`src/rtl/alu_operand_stage.sv`:
```
// Purpose : ID/EX stage ahead of the ALU; decodes a MIPS word into ALUOp/operands with EX/MEM and MEM/WB forwarding.
// Latency : 1 cycle from accept (in_valid & in_ready) to out_valid.
// Backpr. : single slot; in_ready = !out_valid | out_ready, so a held slot stalls the producer with outputs frozen.
//
// Ports:
//   clk, rst                 clock (rising edge), asynchronous active-low reset
//   in_valid/in_ready        upstream handshake; instr, rs_data, rt_data sampled on accept
//   exm_wr/exm_rd/exm_data   EX/MEM writeback bus (forwarding source, higher priority)
//   mwb_wr/mwb_rd/mwb_data   MEM/WB writeback bus (forwarding source)
//   flush                    kills slot contents and any same-cycle accept
//   out_valid/out_ready      downstream handshake toward the ALU
//   T1, T2, shamt, ALUOp     ALU inputs
//   dest, reg_write, mem_read, mem_write, br_eq, br_ne, illegal   control flags
//   ill_count                saturating count of accepted illegal instructions
module alu_operand_stage #(
    parameter bit FWD_EN    = 1'b1,
    parameter int ILL_CNT_W = 8
) (
    input  logic                 clk,
    input  logic                 rst,
    input  logic                 in_valid,
    output logic                 in_ready,
    input  logic [31:0]          instr,
    input  logic [31:0]          rs_data,
    input  logic [31:0]          rt_data,
    input  logic                 exm_wr,
    input  logic [4:0]           exm_rd,
    input  logic [31:0]          exm_data,
    input  logic                 mwb_wr,
    input  logic [4:0]           mwb_rd,
    input  logic [31:0]          mwb_data,
    input  logic                 flush,
    output logic                 out_valid,
    input  logic                 out_ready,
    output logic [31:0]          T1,
    output logic [31:0]          T2,
    output logic [4:0]           shamt,
    output logic [3:0]           ALUOp,
    output logic [4:0]           dest,
    output logic                 reg_write,
    output logic                 mem_read,
    output logic                 mem_write,
    output logic                 br_eq,
    output logic                 br_ne,
    output logic                 illegal,
    output logic [ILL_CNT_W-1:0] ill_count
);

    typedef enum logic [3:0] {
        ALU_AND = 4'b0000,
        ALU_OR  = 4'b0001,
        ALU_ADD = 4'b0010,
        ALU_NOR = 4'b0011,
        ALU_SLL = 4'b0100,
        ALU_SRL = 4'b0101,
        ALU_SUB = 4'b0110,
        ALU_SLT = 4'b0111,
        ALU_LUI = 4'b1000
    } alu_op_t;

    // Everything the ALU side sees, held as one registered bundle.
    typedef struct packed {
        logic [31:0] t1;
        logic [31:0] t2;
        logic [4:0]  shamt;
        alu_op_t     op;
        logic [4:0]  dest;
        logic        reg_write;
        logic        mem_read;
        logic        mem_write;
        logic        br_eq;
        logic        br_ne;
        logic        illegal;
    } slot_t;

    // Field extraction
    logic [5:0]  opcode;
    logic [5:0]  funct;
    logic [4:0]  rs_idx;
    logic [4:0]  rt_idx;
    logic [4:0]  rd_idx;
    logic [15:0] imm;
    logic [31:0] imm_sx;
    logic [31:0] imm_zx;

    assign opcode = instr[31:26];
    assign rs_idx = instr[25:21];
    assign rt_idx = instr[20:16];
    assign rd_idx = instr[15:11];
    assign funct  = instr[5:0];
    assign imm    = instr[15:0];
    assign imm_sx = {{16{imm[15]}}, imm};
    assign imm_zx = {16'h0000, imm};

    // Forwarding: $0 reads as zero, EX/MEM is younger than MEM/WB so it wins.
    function automatic logic [31:0] fwd_sel(
        input logic [4:0]  src,
        input logic [31:0] rf_val,
        input logic        ex_wr,
        input logic [4:0]  ex_rd,
        input logic [31:0] ex_val,
        input logic        wb_wr,
        input logic [4:0]  wb_rd,
        input logic [31:0] wb_val
    );
        logic [31:0] res;
        res = rf_val;
        if (FWD_EN) begin
            if (src == 5'd0) begin
                res = 32'd0;
            end else if (ex_wr && (ex_rd == src)) begin
                res = ex_val;
            end else if (wb_wr && (wb_rd == src)) begin
                res = wb_val;
            end
        end
        return res;
    endfunction

    logic [31:0] rs_fwd;
    logic [31:0] rt_fwd;

    always_comb begin
        rs_fwd = fwd_sel(rs_idx, rs_data, exm_wr, exm_rd, exm_data, mwb_wr, mwb_rd, mwb_data);
        rt_fwd = fwd_sel(rt_idx, rt_data, exm_wr, exm_rd, exm_data, mwb_wr, mwb_rd, mwb_data);
    end

    // Decode
    slot_t dec;
    logic  bad_op;

    always_comb begin
        dec    = '0;
        bad_op = 1'b0;
        case (opcode)
            6'h00: begin
                dec.t1        = rs_fwd;
                dec.t2        = rt_fwd;
                dec.dest      = rd_idx;
                dec.reg_write = 1'b1;
                case (funct)
                    6'h24:        dec.op = ALU_AND;
                    6'h25:        dec.op = ALU_OR;
                    6'h20, 6'h21: dec.op = ALU_ADD;
                    6'h27:        dec.op = ALU_NOR;
                    6'h00: begin
                        dec.op    = ALU_SLL;
                        dec.shamt = instr[10:6];
                    end
                    6'h02: begin
                        dec.op    = ALU_SRL;
                        dec.shamt = instr[10:6];
                    end
                    6'h22, 6'h23: dec.op = ALU_SUB;
                    6'h2A:        dec.op = ALU_SLT;
                    default:      bad_op = 1'b1;
                endcase
            end
            6'h08, 6'h09: begin
                dec.t1        = rs_fwd;
                dec.t2        = imm_sx;
                dec.op        = ALU_ADD;
                dec.dest      = rt_idx;
                dec.reg_write = 1'b1;
            end
            6'h0C: begin
                dec.t1        = rs_fwd;
                dec.t2        = imm_zx;
                dec.op        = ALU_AND;
                dec.dest      = rt_idx;
                dec.reg_write = 1'b1;
            end
            6'h0D: begin
                dec.t1        = rs_fwd;
                dec.t2        = imm_zx;
                dec.op        = ALU_OR;
                dec.dest      = rt_idx;
                dec.reg_write = 1'b1;
            end
            6'h0A: begin
                dec.t1        = rs_fwd;
                dec.t2        = imm_sx;
                dec.op        = ALU_SLT;
                dec.dest      = rt_idx;
                dec.reg_write = 1'b1;
            end
            6'h0F: begin
                // The ALU performs the upper-half placement; T2 carries the raw immediate.
                dec.t1        = rs_fwd;
                dec.t2        = imm_zx;
                dec.op        = ALU_LUI;
                dec.dest      = rt_idx;
                dec.reg_write = 1'b1;
            end
            6'h23: begin
                dec.t1        = rs_fwd;
                dec.t2        = imm_sx;
                dec.op        = ALU_ADD;
                dec.dest      = rt_idx;
                dec.reg_write = 1'b1;
                dec.mem_read  = 1'b1;
            end
            6'h2B: begin
                dec.t1        = rs_fwd;
                dec.t2        = imm_sx;
                dec.op        = ALU_ADD;
                dec.mem_write = 1'b1;
            end
            6'h04, 6'h05: begin
                // Branch compare: rt is a register source, so it is forwarded.
                dec.t1    = rs_fwd;
                dec.t2    = rt_fwd;
                dec.op    = ALU_SUB;
                dec.br_eq = (opcode == 6'h04);
                dec.br_ne = (opcode == 6'h05);
            end
            default: bad_op = 1'b1;
        endcase

        // Illegal words carry no operands or side effects into EX.
        if (bad_op) begin
            dec         = '0;
            dec.illegal = 1'b1;
        end

        // Writes to $0 are architecturally discarded.
        if (dec.dest == 5'd0) begin
            dec.reg_write = 1'b0;
        end
    end

    // Pipeline slot
    slot_t slot;
    logic  accept;

    assign in_ready = !out_valid || out_ready;
    assign accept   = in_valid && in_ready;

    always_ff @(posedge clk or negedge rst) begin
        if (!rst) begin
            out_valid <= 1'b0;
            slot      <= '0;
            ill_count <= '0;
        end else begin
            if (flush) begin
                // Same-cycle accept is dropped entirely, including its count.
                out_valid <= 1'b0;
            end else if (accept) begin
                out_valid <= 1'b1;
                slot      <= dec;
                if (dec.illegal && (ill_count != {ILL_CNT_W{1'b1}})) begin
                    ill_count <= ill_count + ILL_CNT_W'(1);
                end
            end else if (out_ready) begin
                out_valid <= 1'b0;
            end
        end
    end

    assign T1        = slot.t1;
    assign T2        = slot.t2;
    assign shamt     = slot.shamt;
    assign ALUOp     = slot.op;
    assign dest      = slot.dest;
    assign reg_write = slot.reg_write;
    assign mem_read  = slot.mem_read;
    assign mem_write = slot.mem_write;
    assign br_eq     = slot.br_eq;
    assign br_ne     = slot.br_ne;
    assign illegal   = slot.illegal;

endmodule

```
`config.mk`:
```
export PLATFORM = ihp-sg13g2
export DESIGN_NAME = alu_operand_stage
export DESIGN_NICKNAME = d
export VERILOG_FILES = /design/src/rtl/alu_operand_stage.sv
export SDC_FILE = /design/constraint.sdc
export NUM_CORES = 1
export LEC_CHECK = 0
export ABC_AREA = 0
export BUFFER_PORTS_ARGS = -buffer_cell sg13g2_buf_4
export CORE_ASPECT_RATIO = 1.1
export CORE_UTILIZATION = 25
export DETAILED_ROUTE_END_ITERATION = 8
export PLACE_DENSITY = 0.56
export SLEW_MARGIN = 20
export SYNTH_ARGS = -nofsm -noshare
export SYNTH_HDL_FRONTEND = slang
export SYNTH_SLANG_ARGS = --single-unit
```
`constraint.sdc`:
```
create_clock -name clk -period 3.1 [get_ports clk]
set_clock_uncertainty 0.05 [all_clocks]
set_input_delay 0.155 -clock clk [delete_from_list [all_inputs] [get_ports clk]]
set_output_delay 0.155 -clock clk [all_outputs]
set_load 0.01 [all_outputs]
```
Yosys cells after proc, flatten, opt, wreduce, memory -nomap -nowiden:

Index checks and enable logic that the tools add are counted.

* bits in registers: 93
* latch bits: 0
* memory bits (writable): 0
* bits in read-only memories: 0
* input bits: 177
* output and inout bits: 94
* memories kept: 0

* $add $sub $neg: 1
* multipliers: 0
* div/mod/pow operators: 0
* $lt $le $gt $ge: 0
* equal/unequal tests: 24
* shifts and indexed selects: 0
* mux-type cells: 22
* bitwise gates (word level): 1
* reduce and logical (&&, ||, !) cells: 27

Operator list (number)
* $mux 32: 6
* $pmux 64 s3: 1
* $mux 84: 1
* $eq 6x6->1 const B: 10
* $eq 6x4->1 const B: 6
* $pmux 4 s6: 1
* $pmux 3 s7: 1
* $eq 5x5->1: 4
* $reduce_or 10->1: 2
* $logic_not 5->1: 3
* $eq 6x3->1 const B: 2
* $logic_not 6->1: 2
* $pmux 6 s2: 1
* $mux 5: 2
* $add 8x1->8 const B: 1
* $ne 8x8->1 const B: 1
* $reduce_or 2->1: 4
* $mux 1: 7
* $reduce_or 7->1: 1
* $eq 6x2->1 const B: 1
* $logic_and 1x1->1: 6
* $reduce_or 3->1: 2
* $reduce_or 5->1: 1
* $reduce_or 4->1: 1
* 8 further kinds: 8

Longest topological paths before layout:

* word-level depth: 9
* mapped depth: 10

Worst setup path before layout:

OpenSTA, ideal clock, no wires.

* path type: input-to-reg
* from: input instr[31]
* to: register slot, in the netlist T1[10]
* setup time: 0.128 ns
* arrival: 1.096 ns
* required time: 2.922 ns
* setup slack: 1.826 ns
* stages: 10
* buffers on the path: 4
* path through: buf_8 > nand3b_1 > a21o_1 > or2_1 > a22oi_1 > buf_8 > nand3_1 > buf_4 > buf_8 > o21ai_1

* longest elaborated chain between the ends: 4
* elaborated cells between the ends (all ways): 18
* classes of those cells: 10 x eq/ne; 3 x mux; 5 x reduce/logical

Ends and longest elaborated chain
* start, declared: RTL line 23 `input logic [31:0] instr,`
* $eq 6x3->1 (tied with other cells): RTL line 135 `case (opcode)`
* $reduce_or 10->1 (no source line) (tied with other cells)
* $pmux 1 s2 / $pmux 64 s3 (equally long branches): RTL line 135
* $mux 84 (*): RTL line 221 `if (bad_op) begin`
* end signal, assigned: RTL line 242 `slot <= '0;`
* end signal, assigned: RTL line 250 `slot <= dec;`
* end, declared: RTL line 233 `slot_t slot;`

Every way passes the cells marked *; elsewhere a longest branch is shown, timed or not.
A chain may end at the register's enable or synchronous reset.

Final worst setup path:

* from: input instr[27]
* to: register slot, in the netlist T1[16]

Same word-level chain as after synthesis.

==> metrics.md <==
| Metric | Value |
|---|---|
| Status | `finished, violations left` |
| Failing checks | `fanout limit` |
| Maximum fanout along the worst path | `8` |
| Xor and xnor area share after synthesis | `0.0350` |
| R2R setup slack | `1480 ps` |
| Post-Place Cells | `1011` |
| Metal2 WL | `20.6 mm` |
| Metal4 wire len | `1.29 mm` |
| FF-to-FF End | `T2[10]` |
| Critical path capture point type | `flip-flop` |
| Setup_tns | `0 ps` |
| Fill cell count | `2789` |
| Largest net degree at the start of global routing | `17` |
| Logic gate share of total power | `0.152` |
| CP dominant cell by count | `buf_1` |
| Hold Vio Cnt, Final | `0` |
| DR vias | `6410` |
| TritonCTS clock tree | `built` |
| I/O Pins | `271` |
| WL/cell | `34.8 um` |
| Reg clk slew, reported paths | `30 ps` |
| Setup Viol. Count Final | `0` |
| Critical path's slowest cell | `nand3_1` |
| Switching portion of total power | `0.190` |
| Top cells by area, synth | `dfrbpq_1 (42%), o21ai_1 (9.8%), nand2_1 (7.9%), mux2_1 (5.6%), a21oi_1 (5.1%)` |
| Switching power | `0.667 mW` |
| Crit Path Category | `in2reg` |
| Cell-internal power | `2.84 mW` |
| Most frequent cell after synthesis | `nand2_1` |
| Slew of the pin with the lowest slew margin | `421 ps` |
| Worst skew pair latency | `300 ps` |
| Setup Buffers After CTS | `0` |
| Nets@finish | `1218` |
| Predominant post-synthesis flop cell | `dfrbpq_1` |
| Hold Slack | `32.4 ps` |
| GRT Util Overall | `0.0811` |
| Reg power frac | `0.517` |
| Max-fanout violation count | `1` |
| Largest family of logic cells by synthesized area | `compound AO/OA/AOI/OAI gates` |
| Synth cell types | `33` |
| Synth top cells by count | `nand2_1 (118), o21ai_1 (116), dfrbpq_1 (93)` |
| Mapped Area | `10800 um2` |
| CP startpoint kind | `primary input` |
| Seq/Total Area, Yosys | `0.422` |
| N_taps | `0` |
| VDD IR-drop max | `0.00259 V` |
| Clock Tree Root | `buf_8` |
| Critical path cell sequence | `dlygate4sd3_1, buf_4, buf_1, buf_1, nand3b_1, a21o_1, or2_1, a22oi_1, nand3_1, buf_2, buf_1, o21ai_1` |
| Placer congestion estimate | `0.510` |
| Starting Density | `0.253` |
| CP max stage delay | `390 ps` |
| Yosys warns | `1` |
| Final Max Tran Viols | `0` |
| Synth-to-Final Area Change | `44.6%` |
| Critical Path Source | `instr[27]` |
| Share of cells above drive strength 1 | `0.281` |
| WP buf/inv | `6` |
| Post-route minimum period | `2160 ps` |
| Vias in the first global route | `6670` |
| WP data arrival | `2280 ps` |
| # DRC | `0` |
| First-pass GRT wire length | `52.7 mm` |
| Syn Inst Count | `719` |
| Initial antenna violation count | `0` |
| #FFs+latches synth | `93` |
| CTS sink count | `93` |
| Routed vias/inst | `6.15` |
| Syn_area_per_cell | `15.0 um2` |
| Critical path depth | `12` |
| Rel. slew slack | `0.832` |
| Port bufs | `270` |
| Final ANT Viol Nets | `0` |
| Hpwl dp | `31.2 mm` |
| WL Metal3 | `14.4 mm` |
| Pwr dens | `225 nW/um2` |
| Non-filler cells, final | `1042` |
| CTS Buf Count | `17` |
| Maximum clock rate | `463 MHz` |
| Chip height | `253 um` |
| Simple-gate share of the synthesized area | `0.177` |
| CORE AREA | `42600 um2` |
| FF-to-FF Start | `out_valid` |
| Synth top area share | `0.422` |
| Hold path depth | `3` |
| Clock power frac | `0.331` |
| Global route overflow | `0` |
| Critical Path Sink | `T1[16]` |
| Clock Path Buffers | `2` |
| # diodes | `0` |
| Static leakage | `1800 nW` |
| DR pass1 iterations | `4` |
| Multiplexer share of the synthesized area | `0.0555` |
| Reg2Reg Depth | `8` |
| Type of the tightest min-delay check | `in2reg` |
| RSZ-0062 raised after global routing | `false` |
| Total die area | `58900 um2` |
| # H-tree levels | `4` |
| Compound-Gate Fraction of Synth Area | `0.239` |
| DRT iter0 DRCs | `365` |
| Max cap viols | `0` |
| Post-Syn Nets | `896` |
| Row count | `57` |
| Biggest area consumer among synthesized cells | `dfrbpq_1` |
| Critical Path RT | `3220 ps` |
| Overall Power | `3.51 mW` |
| Die Wd | `233 um` |
| CP top delay family | `buffers and inverters` |
| Final core utilization | `0.366` |
| Final wirelength | `36.3 mm` |
| Tcrit/Tclk final | `0.697` |
-- sequential cells by signal (all words and copies together) (netlist names) --
register,count
T1,32
T2,32
ill_count,8
dest,5
shamt,5
ALUOp,4
br_eq,1
br_ne,1
illegal,1
mem_read,1
mem_write,1
out_valid,1
reg_write,1
-- stage by stage --
step / area, um2 / setup slack [ps]
after global routing: 15600 / 710
after floorplan: 10800 / 1830
after CTS: 15600 / 931
after detailed placement: 14600 / 971
final: 15600 / 938
after global placement: 14600 / 1040
-- worst min-delay path by stage --
| stage | startpoint | end |
|---|---|---|
| finish | instr[14] | dest[3] |
| CTS | instr[5] | ALUOp[1] |
| floorplan | flush | out_valid |
| detailed placement | T1[5] | T1[5] |
| global placement | T1[13] | T1[13] |
| global route | instr[5] | ALUOp[1] |
-- cell type report --
class / instances / area, um2 / share of cell area
multi-input combinational: 547 / 5470 / 0.351
clock buffer: 17 / 749 / 0.0481
clock inverter: 3 / 16.3 / 0.00105
timing repair buffer: 367 / 4720 / 0.303
sequential: 93 / 4560 / 0.292
inverter: 15 / 81.6 / 0.00524
-- metal layers --
layer | vias to the layer above | global-route usage | part of all wire
Metal5 | - | 0 | 0
Metal4 | 0 | 0.000804 | 0.036
Metal3 | 145 | 0.115 | 0.40
Metal2 | 3043 | 0.219 | 0.57
Metal1 | 3222 | - | -
-- power groups by stage --
stage / Sequential (mW) / Clock, mW / Combinational, mW
5_1_grt: 1.83 / 1.23 / 0.583
4_1_cts: 1.82 / 1.18 / 0.544
3_3_place_gp: 1.83 / 0 / 0.532
3_5_place_dp: 1.83 / 0 / 0.533
2_1_floorplan: 1.84 / 0 / 0.176
6_report: 1.81 / 1.16 / 0.535
-- what timing repair did --
item                      4_1_cts  5_1_grt
hold buffers                   11        0
resized for setup               0        0
hold endpoints to repair       13        0
-- logic make-up after synthesis --
logic type,count (synthesis)
AO/OA/AOI/OAI,260
multiplexers,33
AND/OR/NAND/NOR,228
flip-flops,93
buffers and inverters,79
XOR/XNOR,26
-- tightest hold or removal path: stages --
cell     delay (ps)
buf_4            70
a22oi_1          60
o21ai_1          60
-- layout by cell type, fill, tap and decap left out, types with 11 or more instances in the layout --
master,synthesis,final
nand2_1,118,118
nand2b_1,40,40
buf_1,33,85
buf_4,6,270
xor2_1,22,22
dfrbpq_1,93,93
nand3_1,11,11
mux2_1,33,33
a22oi_1,45,45
o21ai_1,116,116
inv_1,15,18
dlygate4sd3_1,0,11
a21oi_1,61,61
a21o_1,36,36
buf_16,0,16
Note: power is estimated with default switching activity, not from simulation.
